**config.mk**
```make
export PLATFORM = asap7
export DESIGN_NAME = lc3b_mem_sequencer
export DESIGN_NICKNAME = d
export VERILOG_FILES = /design/src/rtl/lc3b_mem_sequencer.sv
export SDC_FILE = /design/constraint.sdc
export NUM_CORES = 1
export LEC_CHECK = 0
export BUFFER_PORTS_ARGS = -buffer_cell BUFx2_ASAP7_75t_R
export CELL_PAD_IN_SITES_DETAIL_PLACEMENT = 0
export CELL_PAD_IN_SITES_GLOBAL_PLACEMENT = 2
export CORE_MARGIN = 1
export CORE_UTILIZATION = 30
export CORNER = BC
export CTS_CLUSTER_DIAMETER = 20
export DETAILED_ROUTE_END_ITERATION = 16
export PLACE_DENSITY = 0.72
export SLEW_MARGIN = 15
export SYNTH_ARGS = -nofsm -noshare
export SYNTH_HDL_FRONTEND = slang
export SYNTH_SLANG_ARGS = --single-unit
```
**constraint.sdc**
```tcl
# times in ps, capacitances in fF
create_clock -name clk -period 250 [get_ports clk]
set_input_delay 37.5 -clock clk [delete_from_list [all_inputs] [get_ports clk]]
set_output_delay 37.5 -clock clk [all_outputs]
set_load 0.5 [all_outputs]
```
**src/rtl/lc3b_mem_sequencer.sv**
```systemverilog
// LC-3b MEM-stage sequencer: turns LDR/LDB/STR/STB/LDI/STI into one or two handshaked
// data-memory accesses, aligns byte data, and stalls the pipeline until the sequence completes.
package lc3b_types;
  typedef logic [15:0] lc3b_word;
  typedef logic [1:0]  lc3b_mem_wmask;
  typedef enum logic [3:0] {
    op_br  = 4'b0000, op_add = 4'b0001, op_ldb = 4'b0010, op_stb  = 4'b0011,
    op_jsr = 4'b0100, op_and = 4'b0101, op_ldr = 4'b0110, op_str  = 4'b0111,
    op_rti = 4'b1000, op_not = 4'b1001, op_ldi = 4'b1010, op_sti  = 4'b1011,
    op_jmp = 4'b1100, op_shf = 4'b1101, op_lea = 4'b1110, op_trap = 4'b1111
  } lc3b_opcode;
endpackage

module lc3b_mem_sequencer
  import lc3b_types::*;
(
  input  logic          clk,
  input  logic          rst,
  input  logic          in_valid,
  input  lc3b_opcode    in_opcode,
  input  lc3b_word      in_addr,
  input  lc3b_word      in_sr,
  input  logic          advance,
  input  logic          mem_resp,
  input  lc3b_word      mem_rdata,
  output logic          mem_read,
  output logic          mem_write,
  output lc3b_word      mem_address,
  output lc3b_word      mem_wdata,
  output lc3b_mem_wmask mem_byte_enable,
  output lc3b_word      load_data,
  output logic          mem_done,
  output logic          stall
);

  typedef enum logic [1:0] {S_IDLE, S_FIRST, S_SECOND, S_HOLD} state_e;

  state_e        state_q, state_d;
  lc3b_opcode    op_q, op_d;
  logic          byte_hi_q, byte_hi_d;
  lc3b_word      sr_q, sr_d;
  logic          mem_read_q, mem_read_d;
  logic          mem_write_q, mem_write_d;
  lc3b_word      mem_address_q, mem_address_d;
  lc3b_word      mem_wdata_q, mem_wdata_d;
  lc3b_mem_wmask mem_byte_enable_q, mem_byte_enable_d;
  lc3b_word      load_data_q, load_data_d;
  logic          mem_done_q, mem_done_d;

  function automatic logic is_mem_op(input lc3b_opcode op);
    return op inside {op_ldr, op_ldb, op_ldi, op_str, op_stb, op_sti};
  endfunction

  function automatic lc3b_word sext_byte(input logic [7:0] b);
    return {{8{b[7]}}, b};
  endfunction

  always_comb begin
    // NOTE: every *_d starts from its flop value, so no path through this block can infer a latch.
    state_d           = state_q;
    op_d              = op_q;
    byte_hi_d         = byte_hi_q;
    sr_d              = sr_q;
    mem_read_d        = mem_read_q;
    mem_write_d       = mem_write_q;
    mem_address_d     = mem_address_q;
    mem_wdata_d       = mem_wdata_q;
    mem_byte_enable_d = mem_byte_enable_q;
    load_data_d       = load_data_q;
    mem_done_d        = mem_done_q;

    case (state_q)
      S_IDLE: begin
        if (in_valid && is_mem_op(in_opcode)) begin
          state_d           = S_FIRST;
          op_d              = in_opcode;
          byte_hi_d         = in_addr[0];
          sr_d              = in_sr;
          mem_address_d     = {in_addr[15:1], 1'b0};
          mem_byte_enable_d = 2'b11;
          if (in_opcode == op_str || in_opcode == op_stb) begin
            mem_write_d = 1'b1;
            mem_wdata_d = in_sr;
            if (in_opcode == op_stb) begin
              mem_wdata_d       = {in_sr[7:0], in_sr[7:0]};
              mem_byte_enable_d = in_addr[0] ? 2'b10 : 2'b01;
            end
          end else begin
            mem_read_d = 1'b1;
          end
        end
      end

      S_FIRST: begin
        if (mem_resp) begin
          mem_read_d  = 1'b0;
          mem_write_d = 1'b0;
          case (op_q)
            op_ldi, op_sti: begin
              // The first read returned a pointer; the follow-up access is forced word-aligned.
              state_d           = S_SECOND;
              mem_address_d     = {mem_rdata[15:1], 1'b0};
              mem_byte_enable_d = 2'b11;
              if (op_q == op_sti) begin
                mem_write_d = 1'b1;
                mem_wdata_d = sr_q;
              end else begin
                mem_read_d = 1'b1;
              end
            end
            op_ldr: begin
              load_data_d = mem_rdata;
              state_d     = S_HOLD;
              mem_done_d  = 1'b1;
            end
            op_ldb: begin
              load_data_d = sext_byte(byte_hi_q ? mem_rdata[15:8] : mem_rdata[7:0]);
              state_d     = S_HOLD;
              mem_done_d  = 1'b1;
            end
            default: begin
              state_d    = S_HOLD;
              mem_done_d = 1'b1;
            end
          endcase
        end
      end

      S_SECOND: begin
        if (mem_resp) begin
          mem_read_d  = 1'b0;
          mem_write_d = 1'b0;
          if (op_q == op_ldi) load_data_d = mem_rdata;
          state_d    = S_HOLD;
          mem_done_d = 1'b1;
        end
      end

      S_HOLD: begin
        if (advance) begin
          state_d    = S_IDLE;
          mem_done_d = 1'b0;
        end
      end

      default: state_d = S_IDLE;
    endcase
  end

  // NOTE: non-blocking assignments so every flop samples the same pre-edge values.
  always_ff @(posedge clk) begin
    if (rst) begin
      // NOTE: latched operands are cleared as well, so nothing from an aborted sequence survives.
      state_q           <= S_IDLE;
      op_q              <= op_br;
      byte_hi_q         <= 1'b0;
      sr_q              <= '0;
      mem_read_q        <= 1'b0;
      mem_write_q       <= 1'b0;
      mem_address_q     <= '0;
      mem_wdata_q       <= '0;
      mem_byte_enable_q <= '0;
      load_data_q       <= '0;
      mem_done_q        <= 1'b0;
    end else begin
      state_q           <= state_d;
      op_q              <= op_d;
      byte_hi_q         <= byte_hi_d;
      sr_q              <= sr_d;
      mem_read_q        <= mem_read_d;
      mem_write_q       <= mem_write_d;
      mem_address_q     <= mem_address_d;
      mem_wdata_q       <= mem_wdata_d;
      mem_byte_enable_q <= mem_byte_enable_d;
      load_data_q       <= load_data_d;
      mem_done_q        <= mem_done_d;
    end
  end

  assign stall = (state_q == S_IDLE && in_valid && is_mem_op(in_opcode))
               || state_q == S_FIRST || state_q == S_SECOND;

  assign mem_read        = mem_read_q;
  assign mem_write       = mem_write_q;
  assign mem_address     = mem_address_q;
  assign mem_wdata       = mem_wdata_q;
  assign mem_byte_enable = mem_byte_enable_q;
  assign load_data       = load_data_q;
  assign mem_done        = mem_done_q;

endmodule
```
**asap7_excerpts/config.mk**
```make
# From asap7/config.mk (excerpt)
# A value set with ?= is a default, which the design's own settings replace.
export DONT_USE_CELLS          = *x1p*_ASAP7* *xp*_ASAP7*
export DONT_USE_CELLS          += SDF* ICG*
export IO_PLACER_H             ?= M4
export IO_PLACER_V             ?= M5
export MIN_ROUTING_LAYER       ?= M2
export MIN_CLK_ROUTING_LAYER   ?= M4
export MAX_ROUTING_LAYER       ?= M7
```
**asap7_excerpts/tech.lef**
```lef
# From asap7/lef/asap7_tech_1x_201209.lef (excerpt)
LAYER M1
  TYPE ROUTING ;
  DIRECTION VERTICAL ;
  PITCH 0.036 ;
  WIDTH 0.018 ;
END M1
LAYER M2
  TYPE ROUTING ;
  DIRECTION HORIZONTAL ;
  WIDTH 0.018 ;
  PITCH 0.045 0.036 ;
END M2
LAYER M3
  TYPE ROUTING ;
  DIRECTION VERTICAL ;
  PITCH 0.036 ;
  WIDTH 0.018 ;
END M3
LAYER M4
  TYPE ROUTING ;
  DIRECTION HORIZONTAL ;
  PITCH 0.048 ;
  WIDTH 0.024 ;
END M4
LAYER M5
  TYPE ROUTING ;
  DIRECTION VERTICAL ;
  PITCH 0.048 ;
  WIDTH 0.024 ;
END M5
LAYER M6
  TYPE ROUTING ;
  DIRECTION HORIZONTAL ;
  PITCH 0.064 ;
  WIDTH 0.032 ;
END M6
LAYER M7
  TYPE ROUTING ;
  DIRECTION VERTICAL ;
  PITCH 0.064 ;
  WIDTH 0.032 ;
  TYPE ROUTING ;
  DIRECTION VERTICAL ;
END M7
# From asap7/lef/asap7sc7p5t_28_R_1x_220121a.lef (excerpt)
SITE asap7sc7p5t
  CLASS CORE ;
  SIZE 0.054 BY 0.270 ;
END asap7sc7p5t
```
**asap7_excerpts/setRC.tcl**
```tcl
# From asap7/setRC.tcl (excerpt)
# kohm/um and fF/um, for estimates until the routed wires are extracted.
set_layer_rc -layer M2 -resistance 4.62311E-02 -capacitance 1.84542E-01
set_layer_rc -layer M3 -resistance 3.63251E-02 -capacitance 1.53955E-01
set_layer_rc -layer M4 -resistance 2.03083E-02 -capacitance 1.89434E-01
set_layer_rc -layer M5 -resistance 1.93005E-02 -capacitance 1.71593E-01
set_layer_rc -layer M6 -resistance 1.18619E-02 -capacitance 1.76146E-01
set_layer_rc -layer M7 -resistance 1.25311E-02 -capacitance 1.47030E-01
set_wire_rc -signal -resistance 3.23151E-02 -capacitance 1.73323E-01
set_wire_rc -clock -resistance 5.13971E-02 -capacitance 1.44549E-01
```
**asap7_excerpts/cells.lib**
```liberty
/* An excerpt, not the whole library; the values are those that the flow read. Cells: for some kinds
   of gate, the type with the most total area after synthesis of the first run. It also covers part
   of the worst setup path after synthesis of the first run. Delay tables are given for some arcs of
   that path, cut to the rows and columns near its slews and loads. Of an arc's conditions, only
   those that set its delay on the path are kept. All files have the units and conditions of the
   first. Other cells, attributes and tables are omitted. */
/* asap7/lib/NLDM/asap7sc7p5t_AO_RVT_FF_nldm_211120.lib.gz */
library (asap7sc7p5t_AO_RVT_FF_nldm_211120) {
  delay_model : table_lookup;
  capacitive_load_unit (1,ff);
  leakage_power_unit : "1pW";
  time_unit : "1ps";
  voltage_unit : "1V";
  nom_temperature : 0;
  nom_voltage : 0.77;
  operating_conditions (PVT_0P77V_0C) {
    process : 1;
    temperature : 0;
    voltage : 0.77;
  }
  lu_table_template (delay_template_7x7_x1) {
    variable_1 : input_net_transition;
    variable_2 : total_output_net_capacitance;
  }
  cell (AO21x1_ASAP7_75t_R) {
    area : 0.08748;
    leakage_power () {
      value : 82.0151;
    }
    pin (Y) {
      direction : output;
      function : "(A1 * A2) + (B)";
      max_capacitance : 46.08;
    }
    pin (A1) {
      direction : input;
      capacitance : 0.620008;
    }
    pin (A2) {
      direction : input;
      capacitance : 0.634173;
    }
    pin (B) {
      direction : input;
      capacitance : 0.634463;
    }
  }
  cell (AO21x2_ASAP7_75t_R) {
    area : 0.10206;
    pin (Y) {
      direction : output;
      function : "(A1 * A2) + (B)";
      max_capacitance : 92.16;
      timing () {
        related_pin : "B";
        timing_sense : positive_unate;
        timing_type : combinational;
        when : "(!A1 * A2)";
        cell_rise (delay_template_7x7_x1) {
          index_1 ("5, 10, 20");
          index_2 ("1.44, 2.88, 5.76");
          values ( \
            "11.8225, 14.0856, 18.1421", \
            "13.3961, 15.6574, 19.7166", \
            "15.9764, 18.2653, 22.3374" \
          );
        }
      }
    }
    pin (A1) {
      direction : input;
      capacitance : 0.619635;
    }
    pin (A2) {
      direction : input;
      capacitance : 0.635558;
    }
    pin (B) {
      direction : input;
      capacitance : 0.635811;
    }
  }
}
/* asap7/lib/NLDM/asap7sc7p5t_INVBUF_RVT_FF_nldm_220122.lib.gz */
library (asap7sc7p5t_INVBUF_RVT_FF_nldm_211120) {
  lu_table_template (delay_template_7x7_x1) {
    variable_1 : input_net_transition;
    variable_2 : total_output_net_capacitance;
  }
  cell (BUFx6f_ASAP7_75t_R) {
    area : 0.1458;
    pin (Y) {
      direction : output;
      function : "A";
      max_capacitance : 184.32;
      timing () {
        related_pin : "A";
        timing_sense : positive_unate;
        timing_type : combinational;
        cell_rise (delay_template_7x7_x1) {
          index_1 ("5, 10, 20, 40, 80");
          index_2 ("5.76, 11.52");
          values ( \
            "12.8783, 15.8158", \
            "14.4453, 17.3573", \
            "17.0001, 19.9247", \
            "20.5212, 23.5191", \
            "25.1298, 28.2278" \
          );
        }
      }
    }
    pin (A) {
      direction : input;
      capacitance : 1.33316;
    }
  }
  cell (INVx1_ASAP7_75t_R) {
    area : 0.04374;
    leakage_power () {
      value : 32.6162;
    }
    pin (Y) {
      direction : output;
      function : "!A";
      max_capacitance : 46.08;
    }
    pin (A) {
      direction : input;
      capacitance : 0.683716;
    }
  }
}
/* asap7/lib/NLDM/asap7sc7p5t_OA_RVT_FF_nldm_211120.lib.gz */
library (asap7sc7p5t_OA_RVT_FF_nldm_211120) {
  lu_table_template (delay_template_7x7_x1) {
    variable_1 : input_net_transition;
    variable_2 : total_output_net_capacitance;
  }
  cell (OA211x2_ASAP7_75t_R) {
    area : 0.11664;
    leakage_power () {
      value : 109.87;
    }
    pin (Y) {
      direction : output;
      function : "(A1 * B * C) + (A2 * B * C)";
      max_capacitance : 92.16;
      timing () {
        related_pin : "A1";
        timing_sense : positive_unate;
        timing_type : combinational;
        cell_rise (delay_template_7x7_x1) {
          index_1 ("5, 10, 20, 40");
          index_2 ("2.88, 5.76");
          values ( \
            "22.2435, 27.0076", \
            "23.5675, 28.3545", \
            "26.3686, 31.1376", \
            "30.8976, 35.7234" \
          );
        }
      }
    }
    pin (A1) {
      direction : input;
      capacitance : 0.541166;
    }
    pin (A2) {
      direction : input;
      capacitance : 0.570419;
    }
    pin (B) {
      direction : input;
      capacitance : 0.437017;
    }
    pin (C) {
      direction : input;
      capacitance : 0.447261;
    }
  }
}
/* asap7/lib/NLDM/asap7sc7p5t_SIMPLE_RVT_FF_nldm_211120.lib.gz */
library (asap7sc7p5t_SIMPLE_RVT_FF_nldm_250407) {
  lu_table_template (delay_template_7x7) {
    variable_1 : input_net_transition;
    variable_2 : total_output_net_capacitance;
  }
  cell (AND2x4_ASAP7_75t_R) {
    area : 0.1458;
    pin (Y) {
      direction : output;
      function : "(A * B)";
      max_capacitance : 184.32;
      timing () {
        related_pin : "A";
        timing_sense : positive_unate;
        timing_type : combinational;
        cell_rise (delay_template_7x7) {
          index_1 ("10, 20");
          index_2 ("2.88, 5.76");
          values ( \
            "15.1338, 17.6328", \
            "16.8354, 19.3491" \
          );
        }
      }
    }
    pin (A) {
      direction : input;
      capacitance : 1.12829;
    }
    pin (B) {
      direction : input;
      capacitance : 1.0873;
    }
  }
  cell (AND4x1_ASAP7_75t_R) {
    area : 0.10206;
    pin (Y) {
      direction : output;
      function : "(A * B * C * D)";
      max_capacitance : 46.08;
      timing () {
        related_pin : "A";
        timing_sense : positive_unate;
        timing_type : combinational;
        cell_rise (delay_template_7x7) {
          index_1 ("10, 20");
          index_2 ("0.72, 1.44");
          values ( \
            "20.1919, 23.0759", \
            "22.7831, 25.654" \
          );
        }
      }
      timing () {
        related_pin : "D";
        timing_sense : positive_unate;
        timing_type : combinational;
        cell_rise (delay_template_7x7) {
          index_1 ("10, 20");
          index_2 ("0.72, 1.44, 2.88");
          values ( \
            "22.1376, 25.022, 29.858", \
            "23.1777, 26.0617, 30.894" \
          );
        }
      }
    }
    pin (A) {
      direction : input;
      capacitance : 0.65759;
    }
    pin (B) {
      direction : input;
      capacitance : 0.613859;
    }
    pin (C) {
      direction : input;
      capacitance : 0.612111;
    }
    pin (D) {
      direction : input;
      capacitance : 0.630056;
    }
  }
  cell (NAND2x1_ASAP7_75t_R) {
    area : 0.08748;
    cell_leakage_power : 73.0228;
    leakage_power () {
      value : 73.0228;
    }
    pin (Y) {
      direction : output;
      function : "(!A) + (!B)";
      max_capacitance : 46.08;
    }
    pin (A) {
      direction : input;
      capacitance : 1.07898;
    }
    pin (B) {
      direction : input;
      capacitance : 1.08055;
    }
  }
}
/* asap7/lib/NLDM/asap7sc7p5t_SEQ_RVT_FF_nldm_220123.lib */
library (asap7sc7p5t_SEQ_RVT_FF_nldm_220123) {
  lu_table_template (delay_template_7x7) {
    variable_1 : input_net_transition;
    variable_2 : total_output_net_capacitance;
  }
  cell (DFFHQNx1_ASAP7_75t_R) {
    area : 0.2916;
    leakage_power () {
      value : 150.698;
    }
    pin (QN) {
      direction : output;
      function : "IQN";
      max_capacitance : 46.08;
      timing () {
        related_pin : "CLK";
        timing_sense : non_unate;
        timing_type : rising_edge;
        cell_rise (delay_template_7x7) {
          index_1 ("5, 10");
          index_2 ("0.72, 1.44, 2.88");
          values ( \
            "33.7549, 37.0862, 42.5329", \
            "35.3278, 38.6193, 44.0722" \
          );
        }
      }
    }
    pin (CLK) {
      direction : input;
      capacitance : 0.52201;
    }
    pin (D) {
      direction : input;
      capacitance : 0.62135;
    }
    ff (IQN,IQNN) {
      clocked_on : "CLK";
      next_state : "!D";
    }
  }
}
```
After elaboration in Yosys (flattened, before gate mapping)
Cells that the tools add are included.

storage, ports and cells
  bits in registers = 76
  bits in latches = 0
  RAM bits = 0
  ROM bits = 0
  input port bits = 57
  output and inout bits = 54
  word-level logic and storage cells = 104
  memories kept = 0

cells by class
  add/sub/neg operators = 0
  $mul = 0
  divide/modulo/power cells = 0
  order comparisons = 0
  equal/unequal tests = 24
  shifts and indexed selects = 0
  multiplexer cells = 48
  bitwise operators = 0
  reductions and logical operators = 21

operators with widths
  kind                                                  number
  two-way mux 16 bit                                    12
  case mux 16 bit (2 select lines)                      4
  two-way mux 2 bit                                     10
  AND reduction 5 bit                                   4
  != test 2 bit (second input constant)                 9
  equality test 4 bit (second input constant)           4
  two-way mux 1 bit                                     16
  equality test 4 x 2 -> 1 bit (second input constant)  3
  equality test 4 x 3 -> 1 bit (second input constant)  3
  case mux 1 bit (3 select lines)                       3
  two-way mux 8 bit                                     1
  case mux 2 bit (4 select lines)                       1
  AND reduction 4 bit                                   2
  AND reduction 6 bit                                   1
  nonzero test 3 bit                                    2
  nonzero test 6 bit                                    1
  equality test 2 bit (second input constant)           2
  case mux 2 bit (2 select lines)                       1
  nonzero test 2 bit                                    2
  logical AND 1 bit                                     3
  logical OR 1 bit                                      3
  != test 3 x 1 -> 1 bit (second input constant)        1
  equality test 2 x 1 -> 1 bit (second input constant)  1
  logical NOT 2 bit                                     1
  other kinds (3)                                       3

Logic depth before layout (Yosys ltp)
Gate-level depths: netlist of the first run.

  depth after elaboration = 5
  depth in mapped cells = 8
  depth with buffers taken out = 5

Worst setup path after synthesis of the first run
Ideal clock, no wire load.

  path type = reg2reg
  from = reg state_q[1]
  to = reg mem_wdata_q[14], in the netlist mem_wdata[14]
  library setup time = 15.0 ps
  arrival = 179.1 ps
  required time = 235.0 ps
  slack = 55.8 ps
  stages on the path, launching flop included = 8
  path buffers = 2
  clock period less this slack = 194.2 ps
  path through = DFFHQNx1 -> BUFx6f -> AND2x4 -> AND4x1 -> OA211x2 -> BUFx6f -> AND4x1 -> AO21x2

between the ends
  cells in the longest elaborated chain, start to end = 3
  elaborated cells between the ends (all ways) = 10
  those cells by class = eq/ne: 6; mux: 1; reduce/logical: 3

ends and longest elaborated chain
  item                                                                      line  RTL
  start: declaration                                                        38    state_e state_q, state_d;
  start signal: assignment                                                  166   state_q <= state_d;
  equality test 2 x 1 -> 1 bit / logical NOT 2 bit (equally long branches)  72    case (state_q)
  != test 2 bit (no source line) (tied with other cells)                    n/a
  AND reduction 6 bit (no source line)                                      n/a
  end signal: assignment                                                    173   mem_wdata_q <= mem_wdata_d;
  end: declaration                                                          45    lc3b_word mem_wdata_q, mem_wdata_d;

Several ways; a longest one is shown, not always the timed one.
A chain may end at the register's enable or synchronous reset.

Worst setup path in the final report of the first run
  from = reg state_q[0]
  to = reg mem_wdata_q[4], in the netlist mem_wdata[4]

Same word-level chain as after synthesis.

The excerpt's cells in the synthesized netlist of the first run
cells by type
  cell              number  area of all instances (µm²)
  DFFHQNx1          75      21.870
  OA211x2           53      6.182
  NAND2x1           62      5.424
  AO21x1            41      3.587
  INVx1             65      2.843
  AND4x1            11      1.123
  BUFx6f            4       0.583
  AND2x4            1       0.146
  AO21x2            1       0.102
  other types (20)  159     15.630
  total             472     57.489

Cell delays on the worst setup path before layout of the first run
Ideal clock, no wire load.

start of the path
  path type = reg2reg
  clock arrival at the launching flip-flop = 0.0 ps

arcs
  cell      timing arc  edge in and out  slew at the input (ps)  load (fF)  cell delay (ps)  output arrival (ps)
  DFFHQNx1  CLK -> QN   rise -> rise     0.0                     1.33       35.1             35.1
  BUFx6f    A -> Y      rise -> rise     16.7                    6.94       16.7             51.8
  AND2x4    A -> Y      rise -> rise     10.5                    4.88       17.0             68.8
  AND4x1    D -> Y      rise -> rise     11.7                    2.22       27.8             96.6
  OA211x2   A1 -> Y     rise -> rise     19.2                    4.85       29.4             126.0
  BUFx6f    A -> Y      rise -> rise     20.2                    11.45      19.9             145.9
  AND4x1    A -> Y      rise -> rise     15.1                    0.63       21.1             167.1
  AO21x2    B -> Y      rise -> rise     9.9                     0.62       12.1             179.1

at the end point
  arrival = 179.1 ps
  required time = 235.0 ps
  slack = 55.8 ps

==> results of run 1 <==
[kinds of logic (layout without fill, tap and decap cells)]
logic type      Yosys count  count (layout)  share of synthesized area [%]
compound gates          136             136                           27.0
buf+inv                 105             205                           10.6
flops                    75              75                           38.0
other cells               1               1                         0.0761
simple gates            155             155                           24.3
[per-stage QoR]
stage | utilization [%] | hold WS (ps) | power [mW] | cell area [um^2]
CTS | 37.2 | 8.40 | 1.21 | 69.2
global placement | 35.9 | 41.2 | 0.815 | 66.8
detailed placement | 35.9 | 41.7 | 0.814 | 66.8
global route | 37.2 | 7.18 | 1.23 | 69.2
floorplan | - | 39.1 | 0.742 | 57.5
finish | 37.2 | 10.7 | 1.20 | 69.2
[where the power goes]
group | switching (mW) | total (mW) | internal, mW
Clock | 0.163 | 0.404 | 0.240
Combinational | 0.131 | 0.266 | 0.135
Sequential | 0.0283 | 0.530 | 0.502
Total | 0.323 | 1.20 | 0.877
[worst reg2reg max path, delay by kind of cell (launching register included)]
kind                   cells  stage delay [ps]
AOI/OAI and AO/OA          3               83
buffers and inverters      2               59
DFF                        1               66
and+or+nand+nor            1               30
[registers in the layout, summed over array words and instances, names as in the netlist]
| register | cells |
|---|---|
| byte_hi_q | 1 |
| load_data | 16 |
| mem_address | 15 |
| mem_byte_enable | 2 |
| mem_done | 1 |
| mem_read | 1 |
| mem_wdata | 16 |
| mem_write | 1 |
| op_q | 4 |
| sr_q | 16 |
| state_q | 2 |
[layer usage]
metal	vias to the layer above	part of all wire [%]	track usage, %
M3	262	43	12.0
M2	2365	43	16.5
M6	0	0	0
M4	92	7.1	1.67
M5	0	7.2	3.73
M7	-	0	0
M1	1800	-	-
[layout make-up]
type                    count  area, um^2
clock buffers              15        2.29
clock inverters             1      0.0729
inverters                  67        2.97
multi-input cells         291        29.5
fillers                   976         117
flip-flops and latches     75        21.9
tie cells                   1      0.0437
repair buffers            122        9.49
well taps                 100        2.92
[cells in the final DEF, fill, tap and decap left out, drive strengths merged, types with 2 or more instances in the layout]
cell type and count:
AND2 8, AND3 26, AND4 11, AND5 2, AO21 42, AOI21 12, AOI211 3, AOI221 9
BUF 137, DFFHQN 75, INV 68, NAND2 62, NOR2 19, OA21 14, OA211 53, OR3 21
OR4 5
[worst max path at each step]
stage / end / slack [ps] / cells past startpoint
floorplan: mem_wdata[14]$_SDFFE_PP0P_ / 56 / 7
global placement: mem_address[2]$_SDFFE_PP0P_ / 17 / 5
detailed placement: mem_wdata[11]$_SDFFE_PP0P_ / 14 / 6
CTS: mem_wdata[11]$_SDFFE_PP0P_ / 16 / 6
global route: mem_wdata[12]$_SDFFE_PP0P_ / 4 / 6
finish: mem_wdata[4]$_SDFFE_PP0P_ / 13 / 6
==> impl_metrics.py, run 1 <==
metrics = {
    "status": {
        "run_status": "complete, no violations",
    },
    "global_route": {
        "grt_pass1_vias": 4331,
        "grt_pass1_wl_um": 2170,
        "grtUsageTotal_pct": 6.87,
        "global_route.overflow_total": 0,
        "grt_start_max_net_pins": 40,
    },
    "critical_path": {
        "crit_top_cell": "OA211x2_ASAP7_75t_R",
        "critPathMaxStageDelay_ps": 66,
        "r2r-end": "mem_wdata[4]$_SDFFE_PP0P_",
        "timing.critical_path.required_ps": 296,
        "timing.critical_path.buf_inv": 2,
        "critical_path_arrival_ps": 283,
        "ff2ff_path_depth": 6,
        "worstSetupStartpointType": "flip-flop",
        "startpoint_to_endpoint_class_of_the_critical_path": "flip-flop to flip-flop",
        "critical-path-top-delay-family": "compound AO/OA/AOI/OAI gates",
        "critical_path.endpoint_type": "flip-flop",
        "crit-reg2reg-launch": "state_q[0]$_SDFFE_PP0P_",
        "setup.worst_path.start": "state_q[0]$_SDFFE_PP0P_",
        "r2r_slack_ps": 13,
        "critical_path.max_fanout": 25,
        "timing.critical_path.slowest_stage_cell": "DFFHQNx1_ASAP7_75t_R",
        "critical_path.cell_chain": "INVx1 -> AND5x1 -> OA211x2 -> BUFx6f -> OA211x2 -> OA21x2",
    },
    "timing": {
        "final.setup_skew_ps": 3.51,
        "report.final.hold_viol_count": 0,
        "timing.setup.tns_ps": 0,
        "report.final.setup_viol": 0,
        "layout_min_cycle_time_ps": 237,
        "fmax_ghz": 4.21,
        "slew_violations": 0,
        "period_share_pct": 94.9,
        "slew_headroom_pct": 76.0,
        "slew_at_the_pin_closest_to_its_max_slew_limit_ps": 76.7,
        "worst_slack_setup_final_ps": 12.7,
        "rsz_0062_raised_after_global_routing": "no",
    },
    "floorplan": {
        "design.die.area_um2": 251,
        "design.core.area_um2": 186,
        "rows": 50,
        "die-width_um": 15.8,
        "die-height_um": 15.8,
        "initial_core_util_pct": 30.9,
        "io_pins": 111,
    },
    "clock_tree": {
        "root_buffer_selected_by_cts": "BUFx4_ASAP7_75t_R",
        "cts.repair_timing.setup_buffer_count": 0,
        "cts-buffers-inserted": 9,
        "cts_hold_repair_buffers": 0,
        "clk-insertion-delay-late_ps": 48,
        "cts_max_path_buffers": 2,
        "cts.sinks": 75,
        "ctsHtreeMaxLevel": 3,
        "cts_tree": "built",
        "cts_resized": 0,
        "clock_slew_at_reported_path_ffs_ps": 18,
    },
    "placed_design": {
        "io_buffer_count": 109,
        "place_ws_ps": 13.8,
        "place.detailed.instances": 656,
        "hpwlAfterDp_um": 1070,
        "place_congestion": 0.550,
    },
    "synth": {
        "synth.ff_latch_count": 75,
        "synth.cells.most_frequent": "DFFHQNx1_ASAP7_75t_R (75), INVx1_ASAP7_75t_R (65), NAND2x1_ASAP7_75t_R (62)",
        "average_cell_area_after_synthesis_um2": 0.122,
        "postSynthNetCount": 529,
        "syn_warnings": 1,
        "synthMostInstantiatedCell": "DFFHQNx1_ASAP7_75t_R",
        "ys_types": 29,
        "synthesized_area_um2": 57.5,
        "synthesis.instances": 472,
        "netlist.top_cell.by_area": "DFFHQNx1_ASAP7_75t_R",
        "proportion_of_synthesized_chip_area_in_sequential_cells_pct": 38.0,
        "synth_area_leaders": "DFFHQNx1_ASAP7_75t_R (38%), OA211x2_ASAP7_75t_R (11%), NAND2x1_ASAP7_75t_R (9.4%)",
        "async_flop_share_pct": 0,
        "postSynth.topFlopCell": "DFFHQNx1_ASAP7_75t_R",
        "synth_top_area_share_pct": 38.0,
    },
    "layout": {
        "final_cells": 672,
        "antenna_cells": 0,
        "nNetsFinal": 624,
        "layout-drive-gt1-share_pct": 38.3,
        "area_delta_synth_final_pct": 20.3,
    },
    "detailed_routing": {
        "wl_m2_um": 604,
        "wl_m4_um": 100,
        "via_count": 4519,
        "dr_wl_m3_um": 603,
        "drt-initial-drc-count": 83,
        "drc": 0,
        "via_per_instance_ratio": 6.72,
        "antenna_violating_nets_post_route": 0,
        "drt-pass1-iter-count": 4,
        "routedWlPerCell_um": 2.10,
        "routed_wirelength_um": 1410,
    },
    "worst_hold_path": {
        "holdPathEnd": "sr_q[15]$_SDFFE_PP0P_",
        "hold_path.startpoint": "in_sr[15]",
        "worst_hold_path.num_cells": 2,
        "min-delay-path-class": "input pin to flip-flop",
    },
    "run": {
        "max_cap_viol_count": 0,
    },
    "power": {
        "leakage_nw": 42.8,
        "power.density_cell_area_nw_per_um2": 17400,
        "vdd_drop_max_mv": 3.79,
    },
}
(Power assumes the default switching activity.)
==> run 2, diff against run 1 <==
CELL_PAD_IN_SITES_GLOBAL_PLACEMENT = 1   (was 2)
PLACE_DENSITY = 0.61   (was 0.72)
==> run 2 against run 1 <==
  * Largest cell class unchanged
  * Hold slack worse by 0.24 ps
  * Clock skew is 0.76 ps lower
  * Design area is 1.1% lower
  * Critical path type unchanged
==> impl_metrics.py, run 2 (synthesis gave the netlist of run 1 again) <==
metrics = {
    "floorplan": {
        "die-height_um": 15.8,
        "design.core.area_um2": 186,
        "die-width_um": 15.8,
        "rows": 50,
        "io_pins": 111,
        "design.die.area_um2": 251,
        "initial_core_util_pct": 30.9,
    },
    "power": {
        "power.share.sequential_pct": 47.9,
        "leakage_nw": 41.9,
        "power.density_cell_area_nw_per_um2": 16200,
        "p_total_mw": 1.11,
        "share_clk_of_total_power_pct": 28.3,
        "vdd_drop_max_mv": 3.69,
        "power.switching_fraction_pct": 29.3,
        "power.combinational.fraction_pct": 23.8,
        "power.net_switching_mw": 0.325,
        "internal_power_mw": 0.783,
    },
    "timing": {
        "report.final.hold_viol_count": 0,
        "period_share_pct": 95.9,
        "final.setup_skew_ps": 2.75,
        "slew_violations": 0,
        "worst_slack_setup_final_ps": 10.3,
        "layout_min_cycle_time_ps": 240,
        "timing.setup.tns_ps": 0,
        "slew_at_the_pin_closest_to_its_max_slew_limit_ps": 75.9,
        "fmax_ghz": 4.17,
        "report.final.setup_viol": 0,
        "hold_slack_final_ps": 10.5,
        "slew_headroom_pct": 76.3,
        "rsz_0062_raised_after_global_routing": "no",
    },
    "clock_tree": {
        "cts.sinks": 75,
        "cts_hold_repair_buffers": 0,
        "cts.repair_timing.setup_buffer_count": 0,
        "cts_tree": "built",
        "cts-buffers-inserted": 9,
        "root_buffer_selected_by_cts": "BUFx4_ASAP7_75t_R",
        "cts_resized": 0,
        "clk-insertion-delay-late_ps": 47,
        "ctsHtreeMaxLevel": 3,
        "clock_slew_at_reported_path_ffs_ps": 17,
        "cts_max_path_buffers": 2,
    },
    "critical_path": {
        "r2r_slack_ps": 10,
        "startpoint_to_endpoint_class_of_the_critical_path": "flip-flop to flip-flop",
        "capturing_element_of_the_worst_setup_path": "load_data[1]$_SDFFE_PP0P_",
        "setup.worst_path.start": "state_q[0]$_SDFFE_PP0P_",
        "ff2ff_path_depth": 6,
        "crit_top_cell": "OA211x2_ASAP7_75t_R",
        "critical_path.cell_chain": "INVx1 -> BUFx3 -> OA211x2 -> NAND2x1 -> AO21x1 -> OA211x2",
        "crit-reg2reg-launch": "state_q[0]$_SDFFE_PP0P_",
        "timing.critical_path.slowest_stage_cell": "DFFHQNx1_ASAP7_75t_R",
        "timing.critical_path.required_ps": 289,
        "critical_path_arrival_ps": 279,
        "worstSetupStartpointType": "flip-flop",
        "r2r-end": "load_data[1]$_SDFFE_PP0P_",
        "critPathMaxStageDelay_ps": 65,
        "critical_path.endpoint_type": "flip-flop",
        "critical_path.max_fanout": 18,
    },
    "layout": {
        "antenna_cells": 0,
        "area_delta_synth_final_pct": 19.0,
        "filler_cell_count": 988,
        "nNetsFinal": 624,
        "most_used_cells_in_the_layout_excluding_fill_and_tap_cells": "BUFx2_ASAP7_75t_R (109), DFFHQNx1_ASAP7_75t_R (75), INVx1_ASAP7_75t_R (65)",
        "layout.cells.most_common": "BUFx2_ASAP7_75t_R",
        "layout-drive-gt1-share_pct": 38.3,
    },
    "global_route": {
        "grt_pass1_vias": 4270,
        "grt_pass1_wl_um": 2160,
        "global_route.overflow_total": 0,
        "grt_start_max_net_pins": 33,
        "grtUsageTotal_pct": 6.93,
    },
    "detailed_routing": {
        "routedWlPerCell_um": 2.13,
        "drc": 0,
        "antenna_violating_nets_post_route": 0,
        "via_count": 4588,
        "via_per_instance_ratio": 6.83,
        "drt-initial-drc-count": 120,
        "routed_wirelength_um": 1430,
        "drt-pass1-iter-count": 2,
    },
    "placed_design": {
        "place_ws_ps": 7.94,
        "hpwlAfterDp_um": 1070,
        "io_buffer_count": 109,
        "place_congestion": 0.543,
    },
    "status": {
        "run_status": "complete, no violations",
    },
    "run": {
        "max_cap_viol_count": 0,
    },
    "worst_hold_path": {
        "min-delay-path-class": "input pin to flip-flop",
    },
}
## run 2: how the worst min path moves through the flow
stage / from / endpoint / slack (ps) / cells past startpoint
2_1_floorplan: mem_read$_SDFFE_PP0P_ / mem_read$_SDFFE_PP0P_ / 39 / 1
5_1_grt: in_sr[14] / sr_q[14]$_SDFFE_PP0P_ / 7 / 2
6_report: in_sr[10] / sr_q[10]$_SDFFE_PP0P_ / 10 / 2
4_1_cts: in_sr[10] / sr_q[10]$_SDFFE_PP0P_ / 8 / 2
3_5_place_dp: mem_byte_enable[0]$_SDFFE_PP0P_ / mem_byte_enable[0]$_SDFFE_PP0P_ / 42 / 1
3_3_place_gp: mem_byte_enable[0]$_SDFFE_PP0P_ / mem_byte_enable[0]$_SDFFE_PP0P_ / 42 / 1
## run 2: final cells by class
cell class | count | area [um^2] | area share [%]
clock inverters | 3 | 0.219 | 0.320
multi-input cells | 291 | 29.5 | 43.1
inverters | 67 | 2.97 | 4.35
flip-flops and latches | 75 | 21.9 | 32.0
tie cells | 1 | 0.0437 | 0.0640
clock buffers | 13 | 1.50 | 2.20
repair buffers | 122 | 9.37 | 13.7
well taps | 100 | 2.92 | 4.26
## run 2: per-stage QoR
stage,cells,utilization (%),instance area (um^2)
after floorplan,472,-,57.5
after global placement,656,35.9,66.7
after detailed placement,656,35.9,66.7
after CTS,672,36.8,68.4
after global routing,672,36.8,68.4
final,672,36.8,68.4
## run 2: power groups by stage
stage               Sequential (mW)  Combinational (mW)  Clock (mW)
floorplan                     0.541               0.201           0
global placement              0.547               0.264           0
detailed placement            0.547               0.265           0
CTS                           0.530               0.266       0.320
global route                  0.532               0.279       0.335
finish                        0.530               0.264       0.314
## run 2: routing by layer
layer / track usage [%] / up-vias / wire, um
M6: 0 / 0 / 0
M5: 3.37 / 0 / 94
M4: 2.31 / 87 / 119
M1: - / 1800 / -
M2: 16.5 / 2430 / 605
M3: 12.0 / 271 / 611
M7: 0 / - / 0
## run 2: critical path: cells and delay by family (launching register included)
| kind | cells | cell delay, ps |
|---|---|---|
| compound gates | 3 | 74 |
| buf+inv | 2 | 65 |
| flops | 1 | 65 |
| simple gates | 1 | 24 |
